$ cat src/rtl/regfile_pkg.sv
// Shared definitions for the multicycle datapath register file.
package regfile_pkg;

  localparam int unsigned DW_DEF = 16;
  localparam int unsigned AW_DEF = 3;

  typedef enum logic {
    CLEAR = 1'b0,
    RUN   = 1'b1
  } clr_state_e;

endpackage

$ cat src/rtl/regfile_mc_if.sv
// Datapath-side bus of the register file: write port, two read ports, clear control.
interface regfile_mc_if
  import regfile_pkg::*;
#(
  parameter int unsigned DW = DW_DEF,
  parameter int unsigned AW = AW_DEF
);

  logic          we3;
  logic [AW-1:0] wa3;
  logic [DW-1:0] wd3;
  logic [AW-1:0] ra1;
  logic [AW-1:0] ra2;
  logic [DW-1:0] rd1;
  logic [DW-1:0] rd2;
  logic          clr_req;
  logic          busy;

  modport master (
    output we3, wa3, wd3, ra1, ra2, clr_req,
    input  rd1, rd2, busy
  );

  modport slave (
    input  we3, wa3, wd3, ra1, ra2, clr_req,
    output rd1, rd2, busy
  );

endinterface

$ cat src/rtl/regfile_clr_fsm.sv
// Sequential clear engine: walks every entry once, writing zero, after reset or on request.
module regfile_clr_fsm
  import regfile_pkg::*;
#(
  parameter int unsigned AW = AW_DEF
) (
  input  logic          clk,
  input  logic          rst_n,
  input  logic          clr_req,
  output logic          busy,
  output logic          clr_we,
  output logic [AW-1:0] clr_addr
);

  localparam int unsigned   NREGS = 1 << AW;
  localparam logic [AW-1:0] LAST  = AW'(NREGS - 1);

  clr_state_e    state_q, state_d;
  logic [AW-1:0] ptr_q, ptr_d;
  logic          busy_q, busy_d;

  // State, pointer and busy flag; reset restarts the sweep from entry 0.
  always_ff @(posedge clk) begin
    if (!rst_n) begin
      state_q <= CLEAR;
      ptr_q   <= '0;
      busy_q  <= 1'b1;
    end else begin
      state_q <= state_d;
      ptr_q   <= ptr_d;
      busy_q  <= busy_d;
    end
  end

  // Next state: sweep ends on compare with the last index so AW=1 terminates too.
  always_comb begin
    state_d = state_q;
    ptr_d   = ptr_q;
    busy_d  = busy_q;
    unique case (state_q)
      CLEAR: begin
        ptr_d = ptr_q + AW'(1);
        if (ptr_q == LAST) begin
          state_d = RUN;
          ptr_d   = '0;
          busy_d  = 1'b0;
        end
      end
      RUN: begin
        if (clr_req) begin
          state_d = CLEAR;
          ptr_d   = '0;
          busy_d  = 1'b1;
        end
      end
      default: begin
        state_d = CLEAR;
        ptr_d   = '0;
        busy_d  = 1'b1;
      end
    endcase
  end

  assign busy     = busy_q;
  assign clr_we   = (state_q == CLEAR);
  assign clr_addr = ptr_q;

endmodule

$ cat src/rtl/regfile_mc.sv
// Multi-ported register file: two combinational reads, one clocked write,
// clear engine, optional write-to-read bypass and hardwired-zero entry 0.
module regfile_mc
  import regfile_pkg::*;
#(
  parameter int unsigned DW       = DW_DEF,
  parameter int unsigned AW       = AW_DEF,
  parameter bit          ZERO_REG = 1'b1,
  parameter bit          BYPASS   = 1'b1
) (
  input  logic         clk,
  input  logic         rst_n,
  regfile_mc_if.slave  bus
);

  localparam int unsigned NREGS = 1 << AW;

  logic [DW-1:0] rf [NREGS];

  logic          busy;
  logic          clr_we;
  logic [AW-1:0] clr_addr;

  logic          wr_en_c;
  logic [AW-1:0] wr_addr_c;
  logic [DW-1:0] wr_data_c;
  logic [DW-1:0] rd1_c;
  logic [DW-1:0] rd2_c;

  function automatic logic hardwired(input logic [AW-1:0] a);
    return ZERO_REG && (a == '0);
  endfunction

  function automatic logic [DW-1:0] read_port(
    input logic          busy_i,
    input logic [AW-1:0] ra,
    input logic          we,
    input logic [AW-1:0] wa,
    input logic [DW-1:0] wd,
    input logic [DW-1:0] stored
  );
    if (busy_i || hardwired(ra)) return '0;
    if (BYPASS && we && (wa == ra)) return wd;
    return stored;
  endfunction

  regfile_clr_fsm #(.AW(AW)) u_clr_fsm (
    .clk      (clk),
    .rst_n    (rst_n),
    .clr_req  (bus.clr_req),
    .busy     (busy),
    .clr_we   (clr_we),
    .clr_addr (clr_addr)
  );

  // Write mux: the clear engine owns the port while sweeping; datapath writes are dropped then.
  always_comb begin
    wr_en_c   = 1'b0;
    wr_addr_c = bus.wa3;
    wr_data_c = bus.wd3;
    if (clr_we) begin
      wr_en_c   = 1'b1;
      wr_addr_c = clr_addr;
      wr_data_c = '0;
    end else if (bus.we3 && !hardwired(bus.wa3)) begin
      wr_en_c = 1'b1;
    end
    if (!rst_n) wr_en_c = 1'b0;
  end

  // Storage array; contents are only ever zeroed by the clear engine.
  always_ff @(posedge clk) begin
    if (wr_en_c) rf[wr_addr_c] <= wr_data_c;
  end

  // Read ports: masked while clearing, entry 0 forced to zero, same-cycle write forwarded.
  always_comb begin
    rd1_c = read_port(busy, bus.ra1, bus.we3, bus.wa3, bus.wd3, rf[bus.ra1]);
    rd2_c = read_port(busy, bus.ra2, bus.we3, bus.wa3, bus.wd3, rf[bus.ra2]);
  end

  assign bus.rd1  = rd1_c;
  assign bus.rd2  = rd2_c;
  assign bus.busy = busy;

endmodule
$ cat src/flat_wrapper.sv
// flat-port wrapper written by rule: the top's interface ports become plain ports
module regfile_mc_flat import regfile_pkg::*;
#(
  parameter int unsigned DW       = DW_DEF,
  parameter int unsigned AW       = AW_DEF,
  parameter bit          ZERO_REG = 1'b1,
  parameter bit          BYPASS   = 1'b1
)
  (clk, rst_n, bus_we3, bus_wa3, bus_wd3, bus_ra1, bus_ra2, bus_clr_req, bus_rd1, bus_rd2, bus_busy);
  regfile_mc_if #(.DW(DW), .AW(AW)) bus_i ();
  input  logic clk;
  input  logic rst_n;
  input wire logic [$bits(bus_i.we3)-1:0] bus_we3;
  input wire logic [$bits(bus_i.wa3)-1:0] bus_wa3;
  input wire logic [$bits(bus_i.wd3)-1:0] bus_wd3;
  input wire logic [$bits(bus_i.ra1)-1:0] bus_ra1;
  input wire logic [$bits(bus_i.ra2)-1:0] bus_ra2;
  input wire logic [$bits(bus_i.clr_req)-1:0] bus_clr_req;
  output wire logic [$bits(bus_i.rd1)-1:0] bus_rd1;
  output wire logic [$bits(bus_i.rd2)-1:0] bus_rd2;
  output wire logic [$bits(bus_i.busy)-1:0] bus_busy;
  assign bus_i.we3 = bus_we3;
  assign bus_i.wa3 = bus_wa3;
  assign bus_i.wd3 = bus_wd3;
  assign bus_i.ra1 = bus_ra1;
  assign bus_i.ra2 = bus_ra2;
  assign bus_i.clr_req = bus_clr_req;
  assign bus_rd1 = bus_i.rd1;
  assign bus_rd2 = bus_i.rd2;
  assign bus_busy = bus_i.busy;
  regfile_mc #(.DW(DW), .AW(AW), .ZERO_REG(ZERO_REG), .BYPASS(BYPASS)) u_core (.clk(clk), .rst_n(rst_n), .bus(bus_i));
endmodule
$ cat config.mk
export PLATFORM = ihp-sg13g2
export DESIGN_NAME = regfile_mc_flat
export DESIGN_NICKNAME = d
export VERILOG_FILES = /design/src/rtl/regfile_pkg.sv /design/src/rtl/regfile_mc_if.sv /design/src/rtl/regfile_clr_fsm.sv /design/src/rtl/regfile_mc.sv /design/src/flat_wrapper.sv
export SDC_FILE = /design/constraint.sdc
export NUM_CORES = 1
export LEC_CHECK = 0
export BUFFER_PORTS_ARGS = -buffer_cell sg13g2_buf_2
export CORE_ASPECT_RATIO = 0.8
export CORE_UTILIZATION = 60
export CTS_CLUSTER_DIAMETER = 60
export DETAILED_ROUTE_END_ITERATION = 12
export HOLD_SLACK_MARGIN = 0.05
export PLACE_DENSITY_LB_ADDON = 0.1
export SETUP_SLACK_MARGIN = 0.3
export SYNTH_ARGS = -nofsm -noshare
export SYNTH_HDL_FRONTEND = slang
export SYNTH_SLANG_ARGS = --single-unit
$ cat constraint.sdc
create_clock -name clk -period 1.5 [get_ports clk]
set_clock_uncertainty 0.15 [all_clocks]
set_input_delay 0 -clock clk [delete_from_list [all_inputs] [get_ports clk]]
set_output_delay 0 -clock clk [all_outputs]
set_load 0.05 [all_outputs]
# Yosys cells after proc, flatten, opt, wreduce, memory -nomap -nowiden
# Memories as Yosys holds them, arrays and structs flattened.
# Index checks and enable logic that the tools add are counted.
[classes] add_sub_neg=1 n_eq_ne=5 muxes=30 bitwise_logic=1 reduce_logical=10
[ops] cell="16-bit two-way mux" n=9
[ops] cell="1-bit two-way mux" n=15
[ops] cell="3-bit logical NOT" n=3
[ops] cell="3-bit two-way mux" n=3
[ops] cell="3-bit equality test" n=2
[ops] cell="3-bit one-hot mux with 2 select lines" n=1
[ops] cell="2-bit inequality test, second input constant" n=2
[ops] cell="1-bit one-hot mux with 2 select lines" n=2
[ops] cell="3-bit by 1-bit adder with 3-bit output, second input constant" n=1
[ops] cell="3-bit equality test, second input constant" n=1
[ops] cell="1-bit logical AND" n=3
[ops] cell="1-bit logical OR" n=2
[ops] cell="2-bit AND reduction" n=1
[ops] cell="1-bit logical NOT" n=1
[ops] cell="1-bit inverter" n=1
[word_totals] regBits=5 ramBits=128 out_inout_bits=33 wordCells=51 n_memories=1
[memory_table] memory="u_core.rf" words=8 width=16 read_ports=2 rd_ports_with_merged_regs=0 write_ports=1 line_no="regfile_mc.sv:18" source="logic [DW-1:0] rf [NREGS];"

# Logic depth before layout (Yosys ltp)
# Gate-level depths: netlist of run 1.
[logic_depth] depth_word=8 depth_mapped=9 mapped_depth_nobuf=5

# Cells and area by module
# Synthesis of run 1 repeated with hierarchy kept, for this count alone.
[unflattened] cells_unflattened=610 area_unflattened_um2=13987.2
[by_module_without_submodules] module="regfile_mc" instances=1 cells_per_inst=584 area_each_um2=13559.0 seq_area_each_um2=6270.6
[by_module_without_submodules] module="regfile_clr_fsm" instances=1 cells_per_inst=26 area_each_um2=428.2 seq_area_each_um2=244.9

# Worst setup path after synthesis of run 1
# No wires, ideal clock.
[synth_timing] path_kind="reg2reg" startpoint="reg u_core.u_clr_fsm.state_q" endpoint="mem u_core.rf[3][10] (netlist name)" t_arrival_ns=0.941 required_time_ns=1.228 path_slack_ns=0.288 path_stages_with_launch=8 n_path_buf=3 period_less_slack_ns=1.212 path_cell_list="dfrbpq_1 > buf_16 > nand3_1 > a21oi_2 > nor2b_1 > buf_8 > buf_16 > mux2_1"
[synth_between] elab_chain_len=4 word_cells_on_any_way=6 cone_classes="mux (6)"
[synth_lines] element="from (decl)" line_no="regfile_clr_fsm.sv:18" source="clr_state_e state_q, state_d;"
[synth_lines] element="from (signal assigned)" line_no="regfile_clr_fsm.sv:29" source="state_q <= state_d;"
[synth_lines] element="1-bit two-way mux" line_no="regfile_mc.sv:61" source="if (clr_we) begin"
[synth_lines] element="1-bit two-way mux" line_no="regfile_mc.sv:68" source="if (!rst_n) wr_en_c = 1'b0;"
[synth_lines] element="1-bit two-way mux" line_no="regfile_mc.sv:73" source="if (wr_en_c) rf[wr_addr_c] <= wr_data_c;"
[synth_lines] element="1-bit two-way mux (not written as such)" line_no="regfile_mc.sv:73"
[synth_lines] element="to (decl)" line_no="regfile_mc.sv:18"
# Parallel ways exist; a longest one is shown, timed or not.

# Final worst setup path of run 1
[layout_timing] startpoint="reg u_core.u_clr_fsm.state_q" endpoint="mem u_core.rf[6][6] (netlist name)"
# Same word-level chain as after synthesis.

==> qor.csv, run 1 <==
metric;value;unit
status;complete, but fails checks;
failing checks;max-fanout violations;
utilization after layout;85.0;%
critical path launch point type;flip-flop;
Hold Startpoint;bus_wa3[2];
First DRT Iteration DRCs;556;
Antenna Cells;0;
RSZ-0062 raised after global routing;true;
FF/Latch Area;6630;µm²
share of layout cells above drive strength 1;37.0;%
Filler Cell Count;651;
Die Wd;209;µm
CTS tree;done;
Worst Setup Slack, final;0.110;ns
WS Path Type;flip-flop to flip-flop;
commonest non-fill, non-tap cells in the layout;tiehi, mux2_1, buf_8;
crit share post-route;92.7;%
fin crit period;1.39;ns
vias per cell;6.77;
fin nets;1008;
biggest area consumer among synthesized cells;dfrbpq_1;
I/O pin cnt;62;
Die Ht;174;µm
Final setup viols;0;
overflow left after global routing;0;
fin. max-slew vios;0;
internal power;8.40;mW
Root Driver;buf_8;
most common cell after layout, fill and taps aside;tiehi;
Worst slew margin;87.2;%
Overall Global Routing Usage;11.9;%
final hold vios;0;
DRC violation count after routing;0;
synthesized area;14500;µm²
Num CTS Buffers;49;
mean post-synth cell area;22.4;µm²
post-place setup slack;0.0809;ns
worst r2r src;u_core.u_clr_fsm.state_q;
yosys warns;1;
CTS Sinks;133;
Crit path largest cell delay;0.22;ns
Slowest-stage cell, CP;dfrbpq_2;
Metal4 routed WL;2.32;mm
non-filler instance count after layout;982;
Worst setup startpoint;u_core.u_clr_fsm.state_q;
antenna viol nets, final;0;
first-pass GRT wire length;48.8;mm
Yosys cell types;31;
max-fanout violation count;1;
number of global-route vias before repair;6513;
Net Sw Power;1.71;mW
initial antenna violation count;0;
clock share of power;45.0;%
gp weighted congestion;0.490;
CP Cell Sequence;buf_8, nand2_2, nor3_2, buf_1, o21ai_1, buf_4, buf_16, a22oi_1, inv_1;
PortBufs;61;
worst-path fanout max;8;
Clock Tree Buf Depth;3;
PD cells;506;nW/µm²
Worst Hold Class;input port to flip-flop;
Cell Count Post-Placement;848;
largest net degree at the start of global routing;17;
Synth-to-Final Area Change;38.3;%
Sum Neg Setup Slack;0;ns
Tightest Pin Transition;0.322;ns
dpl hpwl;21.2;mm
Worst-path clk slew;0.03;ns
DRT Metal2 WL;18.1;mm
fmax;719;MHz
top-area cell type share of the netlist area;45.1;%
routed length on Metal3;14.4;mm
die area;36200;µm²
DR vias;6648;
core area;23500;µm²
# H-tree levels;5;
Pleak;446;nW
Clk Latency, worst-skew pair;0.37;ns
synthesis-stage register bit count;133;
CP arrival;1.48;ns
Total Power Consumption;10.1;mW
Area contributors post-synth;dfrbpq_1, mux4_1, mux2_1;
Net Sw Frac;16.9;%
WP data required;1.59;ns
sequential share of power;48.0;%
Seq/Total Area, Yosys;45.1;%
hold path depth;7;
DRT Pass-1 Iters;4;
VDD IR-drop max;6.51;mV
Setup crit end kind;flip-flop;
Post-Route WL;34.9;mm
# rows;36;
Mapped Cells;646;
Multi-input gate area;7210;µm²
Tapcell Cnt;0;
post-DR wirelength/cell;35.5;µm
Comb power frac;7.0;%
Starting Density;61.5;%
path depth of the worst reg2reg path;9;
max cap viols;0;
[power by group through the flow]
stage,registers [mW],clock network (mW),logic [mW]
floorplan,4.87,0,0.459
global placement,4.88,0,0.544
detailed placement,4.88,0,0.550
CTS,4.85,4.50,0.643
global route,4.85,4.73,0.744
finish,4.85,4.54,0.712
[worst paths after layout]
check	to	slack [ns]
worst max-delay path	u_core.rf[6][6]	0.11
worst min-delay path	u_core.rf[7][13]	0.10
worst max register to register	u_core.rf[6][6]	0.11
worst min register to register	u_core.rf[0][2]	0.14
[critical path, delay by kind of cell (launching register included)]
kind,cells,cell delay [ns]
buffers and inverters,5,0.51
AND/OR/NAND/NOR,2,0.19
AO/OA/AOI/OAI,2,0.20
flip-flops,1,0.22
[cell usage after synthesis]
cell        n
xor2_1      2
a21oi_1    69
o21ai_1    38
nand4_1     2
buf_8      16
a21oi_2     1
buf_16      3
nor3_1      4
nor2_1      5
buf_4      17
nor4_2      1
nand2_1     6
buf_1      25
mux2_1    112
a22oi_1    17
nand2b_1    5
inv_1      20
xnor2_1     6
nand2b_2    1
and2_1     17
tiehi       1
nand3_1     5
nor2_2      2
mux4_1     64
nand2_2     1
buf_2      17
nor3_2      1
or2_1       4
dfrbpq_1  133
nand3b_1    1
nor2b_1    50
[layer usage]
layer | global-route usage (%) | up-vias
Metal5 | 0 | -
Metal4 | 0.561 | 2
Metal3 | 18.8 | 333
Metal2 | 29.0 | 3247
Metal1 | - | 3066
[through the flow]
stage	hold WS (ns)	cell area [µm²]
floorplan	-0.0846	15500
global placement	0.0286	15800
detailed placement	0.0280	15800
CTS	0.0588	19500
global route	0.113	20000
finish	0.102	20000
[cell families (layout without fill, tap and decap cells)]
logic type	after synthesis	after routing	share of synthesized area, %
compound gates	125	125	8.09
mux	176	176	30.9
other cells	1	133	0.0502
buf+inv	98	302	8.33
flops	133	133	45.1
simple gates	105	105	6.72
xor+xnor	8	8	0.803
[repair_timing]
| item | 4_1_cts | 5_1_grt |
|---|---|---|
| setup buffers | 44 | 14 |
| resized for setup | 247 | 69 |
| endpoints found under the hold margin | 133 | 0 |
| setup endpoints to repair | 154 | 160 |
| hold buffers | 22 | 0 |
| pin swaps | 35 | 22 |
[final cells by class]
| cell class | count | share of cell area [%] |
|---|---|---|
| clock buffers | 49 | 7.52 |
| repair buffers | 228 | 17.7 |
| clock inverters | 5 | 0.136 |
| tie cells | 133 | 4.83 |
| inverters | 20 | 0.599 |
| multi-input cells | 414 | 36.1 |
| flip-flops and latches | 133 | 33.2 |
[registers in the layout (all words and copies together), names as in the netlist]
register                   cells
u_core.u_clr_fsm.clr_addr      3
u_core.rf                    128
u_core.u_clr_fsm.busy          1
u_core.u_clr_fsm.state_q       1
(Power assumes the default switching activity.)
==> run 2, diff against run 1 <==
Settings changed: SYNTH_HIERARCHICAL set to 1.
==> run 2 against run 1 <==
The run still ends with max-fanout violations unresolved. Routed wire length down 7.7%. Critical path depth is 1 lower. Synthesized area shrank 3.2%. Sequential cell count is the same. Combinational power rose by 24%. Cell count fell by 6.9%. Final area down 6.0%. Global-route usage rose by 0.28 points. Register-to-register slack about the same. Critical endpoint is now u_core/rf[6][7]. Largest power group unchanged.
==> qor.csv, run 2 <==
metric;value;unit;change
gp weighted congestion;0.486;;was 0.490
Post-Route WL;32.2;mm;was 34.9 mm
core area;22500;µm²;was 23500 µm²
largest net degree at the start of global routing;17;;unchanged
Overall Global Routing Usage;12.1;%;was 11.9%
Num CTS Buffers;49;;unchanged
max cap viols;0;;unchanged
fmax;723;MHz;was 719 MHz
die area;35300;µm²;was 36200 µm²
CTS Sinks;133;;unchanged
max-fanout violation count;1;;unchanged
max reg flops;128;;unchanged
failing checks;max-fanout violations;;unchanged
sequential share of power;48.9;%;was 48.0%
DRC violation count after routing;0;;unchanged
DR vias;6008;;was 6648
status;complete, but fails checks;;unchanged
DRT Metal2 WL;16.5;mm;was 18.1 mm
yosys warns;5;;was 1
worst-path fanout max;7;;was 8
worst r2r src;u_core/u_clr_fsm/state_q;;was u_core.u_clr_fsm.state_q
dpl hpwl;21.5;mm;was 21.2 mm
Post-synth top cells;dfrbpq_1, mux2_1, a21oi_1, mux4_1, nor2b_1;;unchanged
vias per cell;6.57;;was 6.77
# rows;35;;was 36
Seq/Total Area, Yosys;46.6;%;was 45.1%
WHS Endpoint;u_core/u_clr_fsm/state_q;;was u_core.rf[7][13]
WS Path Type;flip-flop to flip-flop;;unchanged
Hold Slack;0.0772;ns;was 0.102 ns
mean post-synth cell area;22.9;µm²;was 22.4 µm²
Pleak;437;nW;was 446 nW
overflow left after global routing;0;;unchanged
routed length on Metal3;14.0;mm;was 14.4 mm
fin nets;939;;was 1008
Comb power frac;8.3;%;was 7.0%
Yosys cell types;31;;unchanged
PD cells;564;nW/µm²;was 506 nW/µm²
Top reg by flops;u_core/rf;;was u_core.rf
# H-tree levels;5;;unchanged
compound-cell area share of the yosys netlist;7.82;%;was 8.09%
Area contributors post-synth;dfrbpq_1, mux4_1, mux2_1;;unchanged
biggest area consumer among synthesized cells;dfrbpq_1;;unchanged
multiplexer share of the synthesized area;31.8;%;was 30.9%
Setup crit end kind;flip-flop;;unchanged
I/O pin cnt;62;;unchanged
PortBufs;61;;unchanged
Starting Density;62.0;%;was 61.5%
Worst Hold Class;input port to flip-flop;;unchanged
utilization after layout;83.3;%;was 85.0%
Crit path largest cell delay;0.20;ns;was 0.22 ns
Mapped Cells;610;;was 646
Tightest Pin Transition;0.307;ns;was 0.322 ns
final hold vios;0;;unchanged
WP data required;1.60;ns;was 1.59 ns
Tapcell Cnt;0;;unchanged
path depth of the worst reg2reg path;8;;was 9
initial antenna violation count;0;;unchanged
fraction of synthesized cell area in xor and xnor cells;0.623;%;was 0.803%
Net Sw Frac;17.4;%;was 16.9%
Worst-path clk slew;0.02;ns;was 0.03 ns
commonest non-fill, non-tap cells in the layout;tiehi, mux2_1, dfrbpq_1;;was tiehi, mux2_1, buf_8
First DRT Iteration DRCs;362;;was 556
Synth-to-Final Area Change;34.3;%;was 38.3%
Crit path top cell by count;buf_8;;
Metal4 routed WL;1.74;mm;was 2.32 mm
RSZ-0062 raised after global routing;true;;unchanged
Root Driver;buf_8;;unchanged
share of layout cells above drive strength 1;31.8;%;was 37.0%
Hold Startpoint;bus_clr_req;;was bus_wa3[2]
synthesis-stage register bit count;133;;unchanged
Slowest-stage cell, CP;dfrbpq_2;;unchanged
critical path launch point type;flip-flop;;unchanged
synthesized area;14000;µm²;was 14500 µm²
CTS tree;done;;unchanged
internal power;8.75;mW;was 8.40 mW
largest family of logic cells by synthesized area;multiplexers;;unchanged
CP Cell Sequence;inv_4, buf_8, buf_8, nand3b_1, a21o_1, a21o_2, buf_8, mux2_1;;was buf_8, nand2_2, nor3_2, buf_1, o21ai_1, buf_4, buf_16, a22oi_1, inv_1
VDD IR-drop max;5.96;mV;was 6.51 mV
Antenna Cells;0;;unchanged
DRT Pass-1 Iters;4;;unchanged
FF-to-FF setup slack;0.12;ns;was 0.11 ns
Die Wd;206;µm;was 209 µm
fin. max-slew vios;0;;unchanged
top-count cell post-synth;dfrbpq_1;;unchanged
top-area cell type share of the netlist area;46.6;%;was 45.1%
Clock Tree Buf Depth;3;;unchanged
R2R Path End;u_core/rf[6][7];;was u_core.rf[6][6]
number of global-route vias before repair;6185;;was 6513
Net Sw Power;1.84;mW;was 1.71 mW
most common cell after layout, fill and taps aside;tiehi;;unchanged
Final setup viols;0;;unchanged
crit share post-route;92.2;%;was 92.7%
Sum Neg Setup Slack;0;ns;unchanged
CP arrival;1.48;ns;about the same
clock share of power;42.8;%;was 45.0%
post-DR wirelength/cell;35.2;µm;was 35.5 µm
post-synthesis simple-gate area fraction;6.88;%;was 6.72%
fin crit period;1.38;ns;was 1.39 ns
first-pass GRT wire length;47.6;mm;was 48.8 mm
hold path depth;4;;was 7
Worst slew margin;87.8;%;was 87.2%
antenna viol nets, final;0;;unchanged
Main synth FF type;dfrbpq_1;;unchanged
Clk Latency, worst-skew pair;0.36;ns;was 0.37 ns
Die Ht;172;µm;was 174 µm
[run 2: metal layers]
layer | up-vias | GRT usage, % | part of all wire (%)
Metal1 | 2890 | - | -
Metal2 | 2874 | 29.9 | 51
Metal3 | 244 | 19.2 | 43
Metal4 | 0 | 0.822 | 5.4
Metal5 | - | 0 | 0
[run 2: stage by stage]
stage	area (µm²)	power (mW)	setup slack, ns	std cells
4_1_cts	18500	10.5	0.180	906
5_1_grt	18800	10.9	0.0660	914
6_report	18800	10.6	0.117	914
2_1_floorplan	15100	5.76	0.192	741
3_5_place_dp	15400	5.94	0.0362	810
3_3_place_gp	15400	5.91	0.0863	810
[run 2: kinds of logic (layout without fill, tap and decap cells)]
kind of cell / Yosys count / in the layout
muxes: 177 / 177
DFF: 133 / 133
AOI/OAI and AO/OA: 115 / 115
and+or+nand+nor: 102 / 102
buffers and inverters: 75 / 248
xor gates and xnor gates: 6 / 6
other: 2 / 133
[run 2: final cells by class]
class                           instances  area (µm²)
Inverter                                6        39.9
Timing Repair Buffer                  187        2680
Fill cell                             666        3760
Multi-Input combinational cell        400        6990
Tie cell                              133         965
Clock inverter                          5        27.2
Sequential cell                       133        6580
Clock buffer                           50        1510
[run 2: worst max-delay path: cells and delay by family (launching register included)]
family / cells / cell delay, ns
AOI/OAI and AO/OA: 2 / 0.33
buffers and inverters: 4 / 0.31
DFF: 1 / 0.20
muxes: 1 / 0.15
and+or+nand+nor: 1 / 0.14
[run 2: power by group through the flow]
stage / clock network (mW) / logic (mW) / registers, mW
final: 4.53 / 0.884 / 5.18
after global routing: 4.73 / 0.931 / 5.20
after CTS: 4.50 / 0.839 / 5.17
after detailed placement: 0 / 0.739 / 5.20
after global placement: 0 / 0.721 / 5.19
after floorplan: 0 / 0.606 / 5.15
[run 2: what timing repair did]
action,CTS,global route
hold buffers,23,0
gates resized for setup,181,41
setup buffers,18,8
hold endpoints to repair,117,0
endpoints found under the setup margin,153,157
pin swaps,10,11
[run 2: worst max-delay path by stage]
stage                        startpoint          endpoint  cells past startpoint
2_1_floorplan  u_core/u_clr_fsm/state_q  u_core/rf[4][10]                      8
3_3_place_gp   u_core/u_clr_fsm/state_q  u_core/rf[2][14]                      7
3_5_place_dp   u_core/u_clr_fsm/state_q   u_core/rf[2][2]                      6
4_1_cts           u_core/u_clr_fsm/busy       bus_rd2[10]                      5
5_1_grt        u_core/u_clr_fsm/state_q   u_core/rf[6][9]                      8
6_report       u_core/u_clr_fsm/state_q   u_core/rf[6][7]                      8
==> run 3, diff against run 2 <==
Settings changed: CORE_UTILIZATION 60 to 50, CTS_BUF_LIST set to sg13g2_buf_4.
==> run 3 against run 2 <==
The flow still finishes with violations (max-fanout violations). Clock power shrank 51%. Non-clock buffer count grew 23. First-iteration DRC count shrank 3.3%. Largest cell class unchanged. Critical path type unchanged. Clock-buffer cell count shrank 1. Sequential share of layout area grew 1.2 points. Die area grew 16%.
==> qor.csv, run 3 (same netlist as run 2, synthesis figures left out) <==
metric;value;unit;change
status;complete, but fails checks;;unchanged
failing checks;max-fanout violations;;unchanged
Die Wd;222;µm;was 206 µm
DRT Metal2 WL;15.8;mm;was 16.5 mm
most common cell after layout, fill and taps aside;tiehi;;unchanged
Starting Density;50.8;%;was 62.0%
Tightest Pin Transition;0.330;ns;was 0.307 ns
worst path bufs/invs;4;;unchanged
share of layout cells above drive strength 1;32.4;%;was 31.8%
utilization after layout;66.2;%;was 83.3%
post-DR wirelength/cell;33.5;µm;was 35.2 µm
Levels on crit path;8;;unchanged
Final setup viols;0;;unchanged
WS Path Type;flip-flop to flip-flop;;unchanged
overflow left after global routing;0;;unchanged
max cap viols;0;;unchanged
Synth-to-Final Area Change;30.4;%;was 34.3%
max reg flops;128;;unchanged
Metal4 routed WL;746;µm;was 1.74 mm
VDD IR-drop max;6.94;mV;was 5.96 mV
Slowest-stage cell, CP;dfrbpq_2;;unchanged
DRT Pass-1 Iters;4;;unchanged
largest net degree at the start of global routing;17;;unchanged
DR vias;5856;;was 6008
Num CTS Buffers;49;;unchanged
Filler Cell Count;1266;;was 666
Tapcell Cnt;0;;unchanged
Pleak;725;nW;was 437 nW
initial antenna violation count;0;;unchanged
commonest non-fill, non-tap cells in the layout;tiehi, mux2_1, dfrbpq_1;;unchanged
DRC violation count after routing;0;;unchanged
Antenna Cells;0;;unchanged
Post-Route WL;31.4;mm;was 32.2 mm
Die Ht;185;µm;was 172 µm
CP Cell Sequence;inv_4, nor2_2, nand3b_1, buf_1, a221oi_1, buf_2, buf_8, mux2_1;;was inv_4, buf_8, buf_8, nand3b_1, a21o_1, a21o_2, buf_8, mux2_1
post-route cell area;18200;µm²;was 18800 µm²
CTS Sinks;133;;unchanged
Clk Latency, worst-skew pair;0.40;ns;was 0.36 ns
Setup crit end kind;flip-flop;;unchanged
Worst Hold Class;input port to flip-flop;;unchanged
fin. max-slew vios;0;;unchanged
Clock Tree Buf Depth;3;;unchanged
R2R Path End;u_core/rf[2][15];;was u_core/rf[6][7]
Total Power Consumption;8.25;mW;was 10.6 mW
FF-to-FF setup slack;0.10;ns;was 0.12 ns
I/O pin cnt;62;;unchanged
first-pass GRT wire length;46.7;mm;was 47.6 mm
CTS tree;done;;unchanged
Worst-path clk slew;0.04;ns;was 0.02 ns
Cell Count Post-Placement;814;;was 810
fin nets;962;;was 939
Top delay family on crit path;buffers and inverters;;was compound AO/OA/AOI/OAI gates
crit share post-route;93.1;%;was 92.2%
Critical Path End;u_core/rf[2][15];;was u_core/rf[6][7]
Top reg by flops;u_core/rf;;unchanged
Crit path largest cell delay;0.20;ns;about the same
core area;27500;µm²;was 22500 µm²
worst-path fanout max;8;;was 7
final hold vios;0;;unchanged
die area;41000;µm²;was 35300 µm²
Overall Global Routing Usage;10.2;%;was 12.1%
# rows;39;;was 35
WP data required;1.63;ns;was 1.60 ns
CP arrival;1.52;ns;was 1.48 ns
non-filler instance count after layout;936;;was 914
fin crit period;1.40;ns;was 1.38 ns
path depth of the worst reg2reg path;8;;unchanged
antenna viol nets, final;0;;unchanged
Worst Setup Slack, final;0.103;ns;was 0.117 ns
number of global-route vias before repair;6153;;was 6185
Worst setup startpoint;u_core/u_clr_fsm/state_q;;unchanged
RSZ-0062 raised after global routing;true;;unchanged
dpl hpwl;22.4;mm;was 21.5 mm
PD cells;453;nW/µm²;was 564 nW/µm²
PortBufs;61;;unchanged
Root Driver;buf_4;;was buf_8
routed length on Metal3;14.9;mm;was 14.0 mm
worst r2r src;u_core/u_clr_fsm/state_q;;unchanged
post-place setup slack;-0.0118;ns;was 0.0362 ns
Hold Slack;0.0841;ns;was 0.0772 ns
# H-tree levels;5;;unchanged
vias per cell;6.26;;was 6.57
fmax;716;MHz;was 723 MHz
Sum Neg Setup Slack;0;ns;unchanged
max-fanout violation count;1;;unchanged
First DRT Iteration DRCs;350;;was 362
dpl cell area;15400;µm²;about the same
critical path launch point type;flip-flop;;unchanged
Worst slew margin;86.8;%;was 87.8%
gp weighted congestion;0.494;;was 0.486
==> run 3: changes by cell type in the layout (fill, tap and decap cells not counted), sizes merged <==
cell	delta
buf	+19
dlygate4sd3	+3
==> run 3: power breakdown <==
group / internal [mW] / switching, mW
registers: 5.05 / 0.117
clock network: 1.20 / 1.01
logic: 0.520 / 0.354
total: 6.77 / 1.48
==> run 3: layout make-up <==
cell class                      count  area, µm²  share of cell area [%]
Tie cell                          133        965                    5.29
Timing Repair Buffer              210       2940                    16.1
Sequential cell                   133       6600                    36.2
Clock buffer                       49        711                    3.90
Clock inverter                      5       27.2                   0.149
Inverter                            6       39.9                   0.219
Multi-Input combinational cell    400       6950                    38.1
==> run 3: timing repair <==
item                                    4_1_cts  5_1_grt
hold buffers                                 26        0
setup buffers                                35        7
endpoints found under the hold margin       133        0
pin swaps                                    25        6
endpoints found under the setup margin      159      159
resized for setup                           215       33
==> run 3: per-layer routing <==
metal / vias up / global-route usage [%] / share of wire (%)
Metal1: 2933 / - / -
Metal2: 2788 / 23.4 / 50
Metal3: 133 / 17.8 / 47
Metal4: 2 / 0.203 / 2.4
Metal5: - / 0 / 0.019
==> run 3: worst min path at each step <==
stage	from	to	slack (ns)	cells after the start
floorplan	rst_n	u_core/u_clr_fsm/clr_addr[1]	-0.06	2
global placement	rst_n	u_core/u_clr_fsm/clr_addr[1]	0.02	3
detailed placement	rst_n	u_core/u_clr_fsm/clr_addr[1]	0.03	3
CTS	bus_wa3[1]	u_core/rf[7][1]	0.05	7
global route	bus_clr_req	u_core/u_clr_fsm/clr_addr[1]	0.07	5
finish	bus_wa3[0]	u_core/rf[4][2]	0.08	7
==> run 3: worst reg2reg max path: stages (launching register included) <==
cell and delay (ns):
dfrbpq_2 0.20, inv_4 0.05, nor2_2 0.05, nand3b_1 0.13
buf_1 0.11, a221oi_1 0.19, buf_2 0.14, buf_8 0.10
mux2_1 0.17
